===== src/rtl/narrow_pipe_pkg.sv =====
// rtl/narrow_pipe_pkg.sv - shared widths and saturation constants for the narrowing pipe
package narrow_pipe_pkg;

  localparam int IN_W_DEF  = 32;
  localparam int OUT_W_DEF = 16;
  localparam int CNT_W_DEF = 16;

  // Saturation results for the default 16-bit output width
  localparam logic [15:0] SAT_POS_S = 16'h7FFF;
  localparam logic [15:0] SAT_NEG_S = 16'h8000;
  localparam logic [15:0] SAT_U     = 16'hFFFF;

endpackage


===== src/rtl/narrow_range_chk.sv =====
// rtl/narrow_range_chk.sv - combinational 32->16 range check with saturate/truncate select
module narrow_range_chk
  import narrow_pipe_pkg::*;
#(
  parameter int IN_W  = IN_W_DEF,
  parameter int OUT_W = OUT_W_DEF
) (
  input  logic [IN_W-1:0]  a,
  input  logic             sext,
  input  logic             sat_en,
  output logic [OUT_W-1:0] b,
  output logic             ovf
);

  localparam logic [OUT_W-1:0] SAT_MAX_U = '1;
  localparam logic [OUT_W-1:0] SAT_MAX_S = {1'b0, {(OUT_W-1){1'b1}}};
  localparam logic [OUT_W-1:0] SAT_MIN_S = {1'b1, {(OUT_W-1){1'b0}}};

  logic [IN_W-OUT_W-1:0] upper_u;
  logic [IN_W-OUT_W:0]   upper_s;
  logic                  fits;

  // Signed fit includes the output sign bit so the discarded bits must replicate it
  assign upper_u = a[IN_W-1:OUT_W];
  assign upper_s = a[IN_W-1:OUT_W-1];
  assign fits    = sext ? ((&upper_s) || !(|upper_s)) : !(|upper_u);

  always_comb begin
    ovf = !fits;
    b   = a[OUT_W-1:0];
    if (!fits && sat_en) begin
      if (!sext)
        b = SAT_MAX_U;
      else
        b = a[IN_W-1] ? SAT_MIN_S : SAT_MAX_S;
    end
  end

endmodule


===== src/rtl/narrow_pipe.sv =====
// rtl/narrow_pipe.sv - two-stage valid/ready narrowing pipeline with overflow statistics
module narrow_pipe
  import narrow_pipe_pkg::*;
#(
  parameter int IN_W  = IN_W_DEF,
  parameter int OUT_W = OUT_W_DEF,
  parameter int CNT_W = CNT_W_DEF
) (
  input  logic             clk,
  input  logic             rst,
  input  logic             in_valid,
  output logic             in_ready,
  input  logic [IN_W-1:0]  a,
  input  logic             sext,
  input  logic             sat_en,
  output logic             out_valid,
  input  logic             out_ready,
  output logic [OUT_W-1:0] b,
  output logic             ovf,
  output logic             ovf_sticky,
  output logic [CNT_W-1:0] ovf_count,
  input  logic             clr_stat
);

  logic             s1_valid;
  logic [IN_W-1:0]  s1_a;
  logic             s1_sext;
  logic             s1_sat_en;
  logic             s2_load;
  logic [OUT_W-1:0] chk_b;
  logic             chk_ovf;

  // Stage 2 frees up in the same cycle the consumer takes its word, so no bubble
  assign s2_load  = !out_valid || out_ready;
  assign in_ready = !s1_valid || s2_load;

  narrow_range_chk #(.IN_W(IN_W), .OUT_W(OUT_W)) u_chk (
    .a      (s1_a),
    .sext   (s1_sext),
    .sat_en (s1_sat_en),
    .b      (chk_b),
    .ovf    (chk_ovf)
  );

  always_ff @(posedge clk or posedge rst) begin
    if (rst) begin
      s1_valid  <= 1'b0;
      s1_a      <= '0;
      s1_sext   <= 1'b0;
      s1_sat_en <= 1'b0;
    end else if (in_ready) begin
      s1_valid <= in_valid;
      if (in_valid) begin
        s1_a      <= a;
        s1_sext   <= sext;
        s1_sat_en <= sat_en;
      end
    end
  end

  always_ff @(posedge clk or posedge rst) begin
    if (rst) begin
      out_valid <= 1'b0;
      b         <= '0;
      ovf       <= 1'b0;
    end else if (s2_load) begin
      out_valid <= s1_valid;
      if (s1_valid) begin
        b   <= chk_b;
        ovf <= chk_ovf;
      end
    end
  end

  // Clear takes priority over a coincident overflow transfer
  always_ff @(posedge clk or posedge rst) begin
    if (rst) begin
      ovf_sticky <= 1'b0;
      ovf_count  <= '0;
    end else if (clr_stat) begin
      ovf_sticky <= 1'b0;
      ovf_count  <= '0;
    end else if (out_valid && out_ready && ovf) begin
      ovf_sticky <= 1'b1;
      if (ovf_count != {CNT_W{1'b1}})
        ovf_count <= ovf_count + CNT_W'(1);
    end
  end

endmodule


===== config.mk =====
export PLATFORM = ihp-sg13g2
export DESIGN_NAME = narrow_pipe
export DESIGN_NICKNAME = d
export VERILOG_FILES = /design/src/rtl/narrow_pipe_pkg.sv /design/src/rtl/narrow_range_chk.sv /design/src/rtl/narrow_pipe.sv
export SDC_FILE = /design/constraint.sdc
export NUM_CORES = 1
export LEC_CHECK = 0
export BUFFER_PORTS_ARGS = -buffer_cell sg13g2_buf_2
export CAP_MARGIN = 20
export CORE_UTILIZATION = 49
export DETAILED_ROUTE_END_ITERATION = 8
export GPL_ROUTABILITY_DRIVEN = 1
export HOLD_SLACK_MARGIN = 0.03
export PLACE_DENSITY = 0.81
export SLEW_MARGIN = 10
export SYNTH_ARGS = -nofsm -noshare
export SYNTH_HDL_FRONTEND = slang
export SYNTH_SLANG_ARGS = --single-unit

===== constraint.sdc =====
create_clock -name clk -period 1.9 [get_ports clk]
set_input_delay 0.38 -clock clk [delete_from_list [all_inputs] [get_ports clk]]
set_output_delay 0.38 -clock clk [all_outputs]
set_load 0.02 [all_outputs]

* After elaboration in Yosys (flattened, before gate mapping)
Index checks and enable logic that the tools add are counted.
Cells by class: add/subtract/negate cells 1, equal/unequal tests 1, multiplexer cells 9, reduce and logical (&&, ||, !) cells 19
Operator list (number):
- $mux W16 | 6
- $reduce_and A17 Y1 | 1
- $reduce_or A17 Y1 | 1
- $add A16 B1 Y16 const B | 1
- $ne A16 B16 Y1 const B | 1
- $reduce_or A16 Y1 | 1
- $reduce_and A2 Y1 | 3
- $logic_not A1 Y1 | 5
- $reduce_bool A2 Y1 | 2
- $logic_and A1 B1 Y1 | 3
- $logic_or A1 B1 Y1 | 3
- $mux W1 | 3
Word-level totals: register bits 70, output and inout port bits 36

* Longest topological paths before layout
Gate-level depths: netlist (run 1).
depth after elaboration 7, mapped depth 7, mapped depth without buffers 5

* Modules after synthesis
A second synthesis (run 1) with hierarchy kept.
Unflattened totals: cells, all modules 255, area total of the unflattened synthesis 5804.3 sq um
By module, submodules not included:
- narrow_pipe | instances 1, cells an instance 218, area an instance 5298.0 sq um, sequential area each 3429.2 sq um
- narrow_range_chk | instances 1, cells an instance 37, area an instance 506.2 sq um, sequential area each 0.0 sq um

* Worst setup path before layout (run 1)
Ideal clock, no wire load.
kind input -> register, start point input port out_ready, end point register s1_sext, setup time 122 ps, arrival 1261 ps, path slack 518 ps, stages on the path 5, buffers on the path 2, cells stage by stage nand3b_1 > nand2_1 > buf_1 > buf_1 > mux2_1
Between the ends: word-level cells in the longest chain between the ends 3
Ends and longest elaborated chain:
- start: declaration | RTL line narrow_pipe.sv:17 | input logic out_ready,
- $logic_or A1 B1 Y1 | RTL line narrow_pipe.sv:34 | assign s2_load = !out_valid || out_ready;
- $logic_or A1 B1 Y1 | RTL line narrow_pipe.sv:35 | assign in_ready = !s1_valid || s2_load;
- $reduce_and A2 Y1 (no source line)
- end signal: assignment | RTL line narrow_pipe.sv:55 | s1_sext <= sext;
- end: declaration | RTL line narrow_pipe.sv:27 | logic s1_sext;
No other way between the ends. A chain may end at the register's enable or synchronous reset.

* Worst setup path after layout (run 1)
start point register s1_a[31], end point register b[0]
Between the ends: word-level cells in the longest chain between the ends 7, elaborated cells between the ends (all ways) 12
Ends and longest elaborated chain:
- start: declaration | RTL line narrow_pipe.sv:26 | logic [IN_W-1:0] s1_a;
- start signal: assignment | RTL line narrow_pipe.sv:48 | s1_a <= '0;
- start signal: assignment | RTL line narrow_pipe.sv:54 | s1_a <= a;
- $reduce_or A17 Y1 | RTL line narrow_range_chk.sv:26 | assign fits = sext ? ((&upper_s) || !(|upper_s)) : !(|upper_u);
- $logic_not A1 Y1 | RTL line narrow_range_chk.sv:26
- $logic_or A1 B1 Y1 | RTL line narrow_range_chk.sv:26
- $mux W1 | RTL line narrow_range_chk.sv:26
- $logic_not A1 Y1 | RTL line narrow_range_chk.sv:31 | if (!fits && sat_en) begin
- $logic_and A1 B1 Y1 | RTL line narrow_range_chk.sv:31
- $mux W16 * | RTL line narrow_range_chk.sv:31
- end signal: assignment | RTL line narrow_pipe.sv:69 | b <= chk_b;
- end: declaration | RTL line narrow_pipe.sv:18 | output logic [OUT_W-1:0] b,
Mark *: on every way between the ends. The rest lies on a longest branch, timed or not.

==> results.sh, run 1 <==
export IMPL_status="complete, but fails checks"
export IMPL_failed_checks="fanout limit"
export IMPL_drv_fanout=1
export IMPL_grt_pass1_vias=2464
export IMPL_critPathRequiredTime_ns=2.08
export IMPL_yosys_warnings=1
export IMPL_io_pins=75
export IMPL_yosysTopAreaCellShare_pct=61.7
export IMPL_start_util_pct=51.3
export IMPL_syn_instance_count=266
export IMPL_die_height_um=142
export IMPL_fmaxAchievable_ghz=0.682
export IMPL_wirelength_um=9940
export IMPL_rsz0062_at_grt="no"
export IMPL_r2r_start="s1_a[31]"
export IMPL_hold_start="clr_stat"
export IMPL_antenna_left=0
export IMPL_grt_overflow=0
export IMPL_grt_metal3_usage_pct=11.5
export IMPL_layout_drive_gt1_share_pct=24.7
export IMPL_peakVddDrop_uv=6800
export IMPL_layout_nets=416
export IMPL_cts_setup_buffers=0
export IMPL_drt_iter0_drc=149
export IMPL_num_rows=27
export IMPL_fp_dieW_um=142
export IMPL_layout_common_cells="buf_2 (75), dfrbpq_1 (70), inv_1 (49), mux2_1 (36), buf_1 (27)"
export IMPL_holdWs_ns=0.219
export IMPL_finalSetupTns_ns=0
export IMPL_synthTopCellsByArea="dfrbpq_1 (62%), mux2_1 (12%), a221oi_1 (4.7%)"
export IMPL_ctsHoldBuffers=0
export IMPL_cts_resized=0
export IMPL_grt_start_max_net_pins=17
export IMPL_crit_chain="nor4_1 -> and4_1 -> a221oi_1 -> and4_1 -> buf_1 -> a221oi_1"
export IMPL_timing_slew_headroom_pct=86.5
export IMPL_grt_util_all_layers_pct=7.23
export IMPL_clock_sinks=70
export IMPL_antenna_found_initial=0
export IMPL_clk_latency_ns=0.33
export IMPL_finalMaxSlewViolations=0
export IMPL_period_needed_ns=1.47
export IMPL_end_kind="flip-flop"
export IMPL_leakagePower_nw=296
export IMPL_final_common_cell="buf_2"
export IMPL_clockRootBuffer="buf_4"
export IMPL_drv_cap=0
export IMPL_cpPeakStageDelay_ns=0.23
export IMPL_synth_top_area_cell="dfrbpq_1"
export IMPL_fp_dieArea_um2=20000
export IMPL_vias=2281
export IMPL_fin_worst_skew_ns=0.00404
export IMPL_period_share_pct=77.2
export IMPL_dr_pass1_iters=4
export IMPL_vias_per_cell=5.92
export IMPL_finalHoldViolations=0
export IMPL_hp_class="in -> reg"
export IMPL_h_tree_depth=4
export IMPL_grt_pass1_wl_um=15900
export IMPL_syn_avg_cell_area_um2=20.9
export IMPL_drc=0
export IMPL_setup_viol=0
export IMPL_ys_flop_type="dfrbpq_1"
export IMPL_ys_ff_latch=70
export IMPL_post_drt_wl_per_cell_um=25.8
export IMPL_p_per_area_nw_per_um2=549
export IMPL_syn_nets=305
export IMPL_synth_area_um2=5560
export IMPL_worstPathMaxFanout=8
export IMPL_syn_to_final_growth_pct=22.4
export IMPL_arrival_ns=1.65
export IMPL_critPathLaunchType="flip-flop"
export IMPL_clk_path_buf_depth=2
export IMPL_place_gp_congestion=0.509
export IMPL_clkTransAtPathRegs_ns=0.03
export IMPL_grt_busiest_layer="Metal2"
export IMPL_grt_use_metal4_pct=0.0465
export IMPL_numCtsBuffers=17
export IMPL_path_class="reg -> reg"
export IMPL_setup_worst_path_start="s1_a[31]"
export IMPL_cpMaxStageDelayCell="and4_1"
export IMPL_worst_pin_slew_ns=0.338
export IMPL_dp_hpwl_um=7740
export IMPL_ys_types=27
export IMPL_grt_use_metal2_pct=18.2
export IMPL_port_buffers=74
export IMPL_n_antenna_cell=0
export IMPL_yosysSeqAreaShare_pct=61.7
export IMPL_cts_tree="done"
export IMPL_fp_coreArea_um2=10800
export IMPL_nWellTaps=0
==> through the flow <==
step	instances	cell area [um2]	util, %	setup WS, ns	power, W
floorplan	266	5560	-	0.0911	0.00254
global placement	358	6360	58.7	0.438	0.00270
detailed placement	358	6360	58.7	0.386	0.00271
CTS	385	6800	62.8	0.454	0.00377
global route	385	6800	62.8	0.290	0.00389
finish	385	6800	62.8	0.433	0.00374
==> worst max-delay path: cells and delay by family, from the launching register on <==
kind | cells | cell delay, ns
AOI/OAI and AO/OA | 2 | 0.26
buffers and inverters | 1 | 0.18
DFF | 1 | 0.22
and+or+nand+nor | 3 | 0.66
==> logic make-up after synthesis <==
kind of cell / synth area share [%]
mux: 11.8
buf+inv: 5.22
compound gates: 6.63
flops: 61.7
xor+xnor: 1.57
simple gates: 13.1
==> metal layers <==
metal | routed length [um] | share of wire, %
Metal3 | 4520 | 45
Metal2 | 5180 | 52
Metal4 | 235 | 2.4
Metal5 | 0 | 0
==> report_power, final <==
part | switching (W) | internal [W]
Clock | 0.000398 | 0.000649
Combinational | 0.000203 | 0.000193
Sequential | 0.0000816 | 0.00221
Total | 0.000682 | 0.00305
==> synthesized netlist by cell type (6+ instances only) <==
master     n
dfrbpq_1  70
inv_1     39
mux2_1    36
a221oi_1  18
nor2_1    15
nand4_1    9
a21oi_1    8
nand2_1    8
nor3_1     8
buf_1      7
and2_1     6
nand3_1    6
nor4_1     6
==> cell type report <==
type / count / area, um2
clock buffer: 17 / 392
clock inverter: 10 / 54.4
fill: 538 / 4020
inverter: 39 / 212
multi-input combinational: 147 / 1840
sequential: 70 / 3430
timing repair buffer: 102 / 876
==> sequential cells by signal (all words and copies together) (netlist names) <==
| signal | count |
|---|---|
| s1_sext | 1 |
| s1_a | 32 |
| out_valid | 1 |
| ovf | 1 |
| ovf_sticky | 1 |
| ovf_count | 16 |
| s1_valid | 1 |
| s1_sat_en | 1 |
| b | 16 |
==> final timing paths <==
check,end,slack (ns),cells past startpoint
min in group asynchronous,b[10],0.33,2
worst min register to register,ovf_sticky,0.30,2
worst min-delay path,ovf_count[11],0.22,2
worst max register to register,b[0],0.43,6
max in group asynchronous,s1_a[17],1.02,4
worst max-delay path,b[0],0.43,6
(Power assumes the default switching activity.)
==> inputs of run 2 (changes only) <==
--- a/config.mk
+++ b/config.mk
@@ -7,11 +7,11 @@
 export LEC_CHECK = 0
 export BUFFER_PORTS_ARGS = -buffer_cell sg13g2_buf_2
 export CAP_MARGIN = 20
-export CORE_UTILIZATION = 49
+export CORE_UTILIZATION = 54
 export DETAILED_ROUTE_END_ITERATION = 8
 export GPL_ROUTABILITY_DRIVEN = 1
 export HOLD_SLACK_MARGIN = 0.03
-export PLACE_DENSITY = 0.81
+export PLACE_DENSITY = 0.85
 export SLEW_MARGIN = 10
 export SYNTH_ARGS = -nofsm -noshare
 export SYNTH_HDL_FRONTEND = slang
==> constraint.sdc (replaced) <==
create_clock -name clk -period 1.4 [get_ports clk]
set_input_delay 0.28 -clock clk [delete_from_list [all_inputs] [get_ports clk]]
set_output_delay 0.28 -clock clk [all_outputs]
set_load 0.02 [all_outputs]
==> run 2 against run 1 <==
The flow still finishes with violations (fanout limit). Sequential power grew 36%. Count of clock-buffer cells in the layout stayed put. Power grew 37%. Combinational power increased by 45%. Worst setup slack got worse by 0.32 ns. First-iteration DRC count up 4.7%. Wire length is 4.6% higher. Via count rose by 2.1%. Global-route usage increased by 0.76 points. Sequential share of layout area shrank 1.2 points. Hold slack got worse by 0.10 ns.
==> results.sh, run 2 (synthesis results as in run 1) <==
export IMPL_status="complete, but fails checks"
export IMPL_failed_checks="fanout limit"
export IMPL_timing_slew_headroom_pct=87.9
export IMPL_numCtsBuffers=17
export IMPL_dr_pass1_iters=4
export IMPL_grt_util_all_layers_pct=7.99
export IMPL_hp_class="in -> reg"
export IMPL_wl_metal4_um=237
export IMPL_fin_worst_skew_ns=0.00508
export IMPL_p_per_area_nw_per_um2=735
export IMPL_seqPwrFrac_pct=60.9
export IMPL_fmaxAchievable_ghz=0.775
export IMPL_nWellTaps=0
export IMPL_p_int_w=0.00417
export IMPL_fill_cells=447
export IMPL_antenna_found_initial=0
export IMPL_dp_hpwl_um=8030
export IMPL_layout_common_cells="buf_2 (81), dfrbpq_1 (70), inv_1 (48), mux2_1 (36), buf_1 (22)"
export IMPL_syn_to_final_growth_pct=25.3
export IMPL_antenna_left=0
export IMPL_drv_fanout=1
export IMPL_arrival_ns=1.50
export IMPL_num_rows=26
export IMPL_place_inst=358
export IMPL_path_class="reg -> reg"
export IMPL_place_gp_congestion=0.506
export IMPL_final_common_cell="buf_2"
export IMPL_vias_per_cell=5.96
export IMPL_drv_cap=0
export IMPL_switchingPower_w=0.000948
export IMPL_drt_iter0_drc=156
export IMPL_pwr_share_comb_pct=11.2
export IMPL_worst_pin_slew_ns=0.305
export IMPL_wl_metal3_um=4500
export IMPL_ctsHoldBuffers=0
export IMPL_n_antenna_cell=0
export IMPL_top_register="s1_a"
export IMPL_peakVddDrop_uv=6010
export IMPL_power_share_clock_pct=27.9
export IMPL_clk_path_buf_depth=2
export IMPL_port_buffers=74
export IMPL_clockRootBuffer="buf_4"
export IMPL_worstPathMaxFanout=7
export IMPL_io_pins=75
export IMPL_critPathLaunchType="flip-flop"
export IMPL_holdWs_ns=0.119
export IMPL_post_drt_wl_per_cell_um=26.6
export IMPL_fp_coreArea_um2=9910
export IMPL_end_kind="flip-flop"
export IMPL_leakagePower_nw=233
export IMPL_rsz0062_at_grt="no"
export IMPL_largest_register_ffs=32
export IMPL_clock_sinks=70
export IMPL_clkTransAtPathRegs_ns=0.03
export IMPL_switching_share_pct=18.5
export IMPL_die_height_um=136
export IMPL_finalMaxSlewViolations=0
export IMPL_layout_nets=422
export IMPL_critPathRequiredTime_ns=1.61
export IMPL_reg_largest_list="s1_a x32, b x16, ovf_count x16"
export IMPL_setup_viol=0
export IMPL_vias=2329
export IMPL_fp_dieW_um=136
export IMPL_h_tree_depth=4
export IMPL_period_share_pct=92.2
export IMPL_cts_tree="done"
export IMPL_clk_latency_ns=0.33
export IMPL_grt_pass1_wl_um=16100
export IMPL_fp_dieArea_um2=18600
export IMPL_layout_drive_gt1_share_pct=27.9
export IMPL_grt_overflow=0
export IMPL_metal2Wirelength_um=5660
export IMPL_finalHoldViolations=0
export IMPL_grt_pass1_vias=2474
export IMPL_wirelength_um=10400
export IMPL_drc=0
export IMPL_period_needed_ns=1.29
export IMPL_start_util_pct=56.1
export IMPL_fin_cells=391
export IMPL_grt_start_max_net_pins=17
-- run 2: changes by cell type in the layout (fill, tap and decap cells not counted), sizes merged --
cell / previous run / this run
buf: 119 / 125
-- run 2: cell type report --
cell class	count	area [um2]	area share [%]
clock inverter	10	54.4	0.782
inverter	39	214	3.08
clock buffer	17	392	5.63
sequential	70	3430	49.3
multi-input combinational	147	1860	26.7
timing repair buffer	108	1010	14.5
-- run 2: metal layers --
layer / track usage [%] / up-vias / share of wire, %
Metal2: 20.6 / 1049 / 54
Metal3: 12.2 / 45 / 43
Metal5: 0 / - / 0
Metal4: 0.101 / 0 / 2.3
Metal1: - / 1235 / -
-- run 2: worst max-delay path, stage by stage (launching register included) --
cell	delay [ns]
dfrbpq_1	0.21
nand4_1	0.22
nor4_2	0.19
buf_1	0.19
nand3_1	0.12
mux2_1	0.15
nor2b_1	0.09
-- run 2: power groups by stage --
stage	Sequential [W]	Combinational [W]	Clock [W]
after detailed placement	0.00314	0.000571	0
after floorplan	0.00318	0.000258	0
after global placement	0.00313	0.000549	0
after global routing	0.00314	0.000630	0.00154
final	0.00312	0.000573	0.00143
after CTS	0.00311	0.000575	0.00145
-- run 2: stage by stage --
| step | setup WS (ns) | instance area [um2] | util [%] | setup TNS, ns | power [W] |
|---|---|---|---|---|---|
| after floorplan | 0.0849 | 5560 | - | 0 | 0.00344 |
| after global placement | 0.112 | 6440 | 65.0 | 0 | 0.00368 |
| after detailed placement | -0.0315 | 6450 | 65.1 | -0.212 | 0.00371 |
| after CTS | 0.00305 | 6890 | 69.6 | 0 | 0.00514 |
| after global routing | 0.00248 | 6960 | 70.3 | 0 | 0.00531 |
| final | 0.110 | 6960 | 70.3 | 0 | 0.00512 |
-- run 2: final timing paths --
kind                               from       endpoint  slack [ns]  cells past startpoint
max in group asynchronous           rst   ovf_count[0]        0.72                      4
max reg2reg                ovf_count[4]  ovf_count[13]        0.11                      6
max                        ovf_count[4]  ovf_count[13]        0.11                      6
min reg2reg                  ovf_sticky     ovf_sticky        0.29                      2
min                            clr_stat  ovf_count[14]        0.12                      2
min in group asynchronous           rst       s1_a[11]        0.17                      2
-- run 2: what timing repair did --
action                                  CTS  global route
setup buffers                             0             6
endpoints found under the setup margin    0            16
resized for setup                         0             4
==> inputs of run 3 (changes only) <==
--- a/config.mk
+++ b/config.mk
@@ -7,11 +7,14 @@
 export LEC_CHECK = 0
 export BUFFER_PORTS_ARGS = -buffer_cell sg13g2_buf_2
 export CAP_MARGIN = 20
-export CORE_UTILIZATION = 54
+export CELL_PAD_IN_SITES_DETAIL_PLACEMENT = 0
+export CELL_PAD_IN_SITES_GLOBAL_PLACEMENT = 1
+export CORE_UTILIZATION = 44
 export DETAILED_ROUTE_END_ITERATION = 8
 export GPL_ROUTABILITY_DRIVEN = 1
 export HOLD_SLACK_MARGIN = 0.03
-export PLACE_DENSITY = 0.85
+export PLACE_DENSITY = 0.84
+export REMOVE_ABC_BUFFERS = 1
 export SLEW_MARGIN = 10
 export SYNTH_ARGS = -nofsm -noshare
 export SYNTH_HDL_FRONTEND = slang
==> run 3 against run 2 <==
The flow still finishes with violations (fanout limit). Non-clock buffer count fell by 2. Critical path depth fell by 1. Count of clock-buffer cells in the layout did not move. Via count fell by 2.2%. Power fell by 0.13%. Sequential power barely moved. Combinational power barely moved. Clock skew rose by 0.0029 ns. Final cell count fell by 0.51%. Largest power group unchanged.
==> results.sh, run 3 (synthesis results as in run 1) <==
export IMPL_p_per_area_nw_per_um2=734
export IMPL_h_tree_depth=4
export IMPL_largest_register_ffs=32
export IMPL_reg_largest_list="s1_a x32, b x16, ovf_count x16"
export IMPL_vias_per_cell=5.86
export IMPL_cts_tree="done"
export IMPL_wl_metal4_um=94
export IMPL_n_antenna_cell=0
export IMPL_fin_ws_ns=0.126
export IMPL_clkTransAtPathRegs_ns=0.03
export IMPL_start_util_pct=45.3
export IMPL_seqPwrFrac_pct=61.0
export IMPL_nWellTaps=0
export IMPL_drc=0
export IMPL_antenna_left=0
export IMPL_worstPathMaxFanout=5
export IMPL_fp_dieW_um=147
export IMPL_r2r_end="ovf_count[3]"
export IMPL_place_inst=359
export IMPL_ctsHoldBuffers=0
export IMPL_leakagePower_nw=379
export IMPL_fp_dieArea_um2=21700
export IMPL_period_share_pct=91.0
export IMPL_grt_pass1_vias=2410
export IMPL_top_register="s1_a"
export IMPL_finalMaxSlewViolations=0
export IMPL_pwr_share_comb_pct=11.2
export IMPL_clk_path_buf_depth=2
export IMPL_grt_util_all_layers_pct=6.62
export IMPL_finalHoldViolations=0
export IMPL_end_kind="flip-flop"
export IMPL_fp_coreArea_um2=12300
export IMPL_num_rows=29
export IMPL_hold_start="clr_stat"
export IMPL_failed_checks="fanout limit"
export IMPL_arrival_ns=1.48
export IMPL_peakVddDrop_uv=8960
export IMPL_p_int_w=0.00417
export IMPL_io_pins=75
export IMPL_place_gp_congestion=0.490
export IMPL_ff_latch_area_um2=3430
export IMPL_hp_class="in -> reg"
export IMPL_fin_worst_skew_ns=0.00793
export IMPL_wirelength_um=10100
export IMPL_status="complete, but fails checks"
export IMPL_worst_r2r_cell_count=5
export IMPL_grt_pass1_wl_um=15600
export IMPL_setup_viol=0
export IMPL_critPathLaunchType="flip-flop"
export IMPL_multi_input_comb_area_um2=1840
export IMPL_die_height_um=147
export IMPL_hold_depth=2
export IMPL_syn_to_final_growth_pct=25.2
export IMPL_hold_end="ovf_count[14]"
export IMPL_worst_pin_slew_ns=0.408
export IMPL_place_ws_ns=0.0649
export IMPL_drv_fanout=1
export IMPL_clockRootBuffer="buf_4"
export IMPL_grt_start_max_net_pins=17
export IMPL_port_buffers=74
export IMPL_layout_nets=420
export IMPL_post_drt_wl_per_cell_um=25.9
export IMPL_fill_cells=645
export IMPL_power_share_clock_pct=27.9
export IMPL_clock_sinks=70
export IMPL_holdWs_ns=0.0876
export IMPL_switchingPower_w=0.000939
export IMPL_rsz0062_at_grt="no"
export IMPL_layout_common_cells="buf_2 (78), dfrbpq_1 (70), inv_1 (49), mux2_1 (36), buf_8 (22)"
export IMPL_dr_pass1_iters=4
export IMPL_rrSetupSlack_ns=0.13
export IMPL_fin_cells=389
export IMPL_critPathRequiredTime_ns=1.60
export IMPL_r2r_start="ovf_count[9]"
export IMPL_final_common_cell="buf_2"
export IMPL_numCtsBuffers=17
export IMPL_grt_overflow=0
export IMPL_layout_drive_gt1_share_pct=27.8
export IMPL_metal2Wirelength_um=5580
export IMPL_wl_metal3_um=4370
export IMPL_path_class="reg -> reg"
export IMPL_antenna_found_initial=0
export IMPL_period_needed_ns=1.27
export IMPL_timing_slew_headroom_pct=83.7
export IMPL_clk_latency_ns=0.33
export IMPL_drt_iter0_drc=115
export IMPL_dp_hpwl_um=7900
export IMPL_drv_cap=0
export IMPL_vias=2278
export IMPL_switching_share_pct=18.4
export IMPL_fmaxAchievable_ghz=0.785
-- run 3: repair_timing --
action | 4_1_cts | 5_1_grt
endpoints found under the setup margin | 0 | 8
setup buffers | 0 | 3
gates resized for setup | 0 | 1
-- run 3: cell type report --
class	instances	area share, %
Clock buffer	17	5.63
Clock inverter	10	0.782
Inverter	39	3.05
Multi-Input combinational cell	147	26.4
Sequential cell	70	49.3
Timing Repair Buffer	106	14.8
-- run 3: worst max-delay path, stage by stage (launching register included) --
cell and delay (ns):
dfrbpq_1 0.23, nand4_1 0.21, nor4_1 0.27, a21oi_1 0.21, a21o_1 0.16, a21oi_1 0.06
-- run 3: worst max-delay path by stage --
| stage | end | cells after the start | slack (ns) | start |
|---|---|---|---|---|
| 6_report | ovf_count[3] | 5 | 0.13 | ovf_count[9] |
| 5_1_grt | ovf_count[13] | 6 | 0.03 | ovf_count[2] |
| 4_1_cts | b[13] | 6 | 0.05 | s1_a[27] |
| 3_5_place_dp | b[13] | 6 | 0.06 | s1_a[31] |
| 3_3_place_gp | b[12] | 6 | 0.14 | s1_a[31] |
| 2_1_floorplan | b[0] | 1 | -0.31 | rst |
-- run 3: per-stage QoR --
stage                     setup TNS, ns  power, W  util (%)  cell area, um2
after floorplan                  -27.77   0.00344         -            5480
after global placement                0   0.00370      52.8            6480
after detailed placement              0   0.00371      52.8            6480
after CTS                             0   0.00514      56.5            6930
after global routing                  0   0.00531      56.8            6960
final                                 0   0.00511      56.8            6960
-- run 3: power groups by stage --
stage	Clock [W]	Sequential, W	Combinational (W)
detailed placement	0	0.00314	0.000572
global placement	0	0.00313	0.000564
global route	0.00155	0.00314	0.000625
CTS	0.00145	0.00312	0.000576
floorplan	0	0.00318	0.000255
finish	0.00142	0.00312	0.000570
-- run 3: per-layer routing --
metal	share of wire (%)	vias to the layer above	GRT usage, %
Metal5	0.36	-	0
Metal4	0.93	2	0
Metal3	43	35	10.3
Metal2	55	1010	17.0
Metal1	-	1231	-
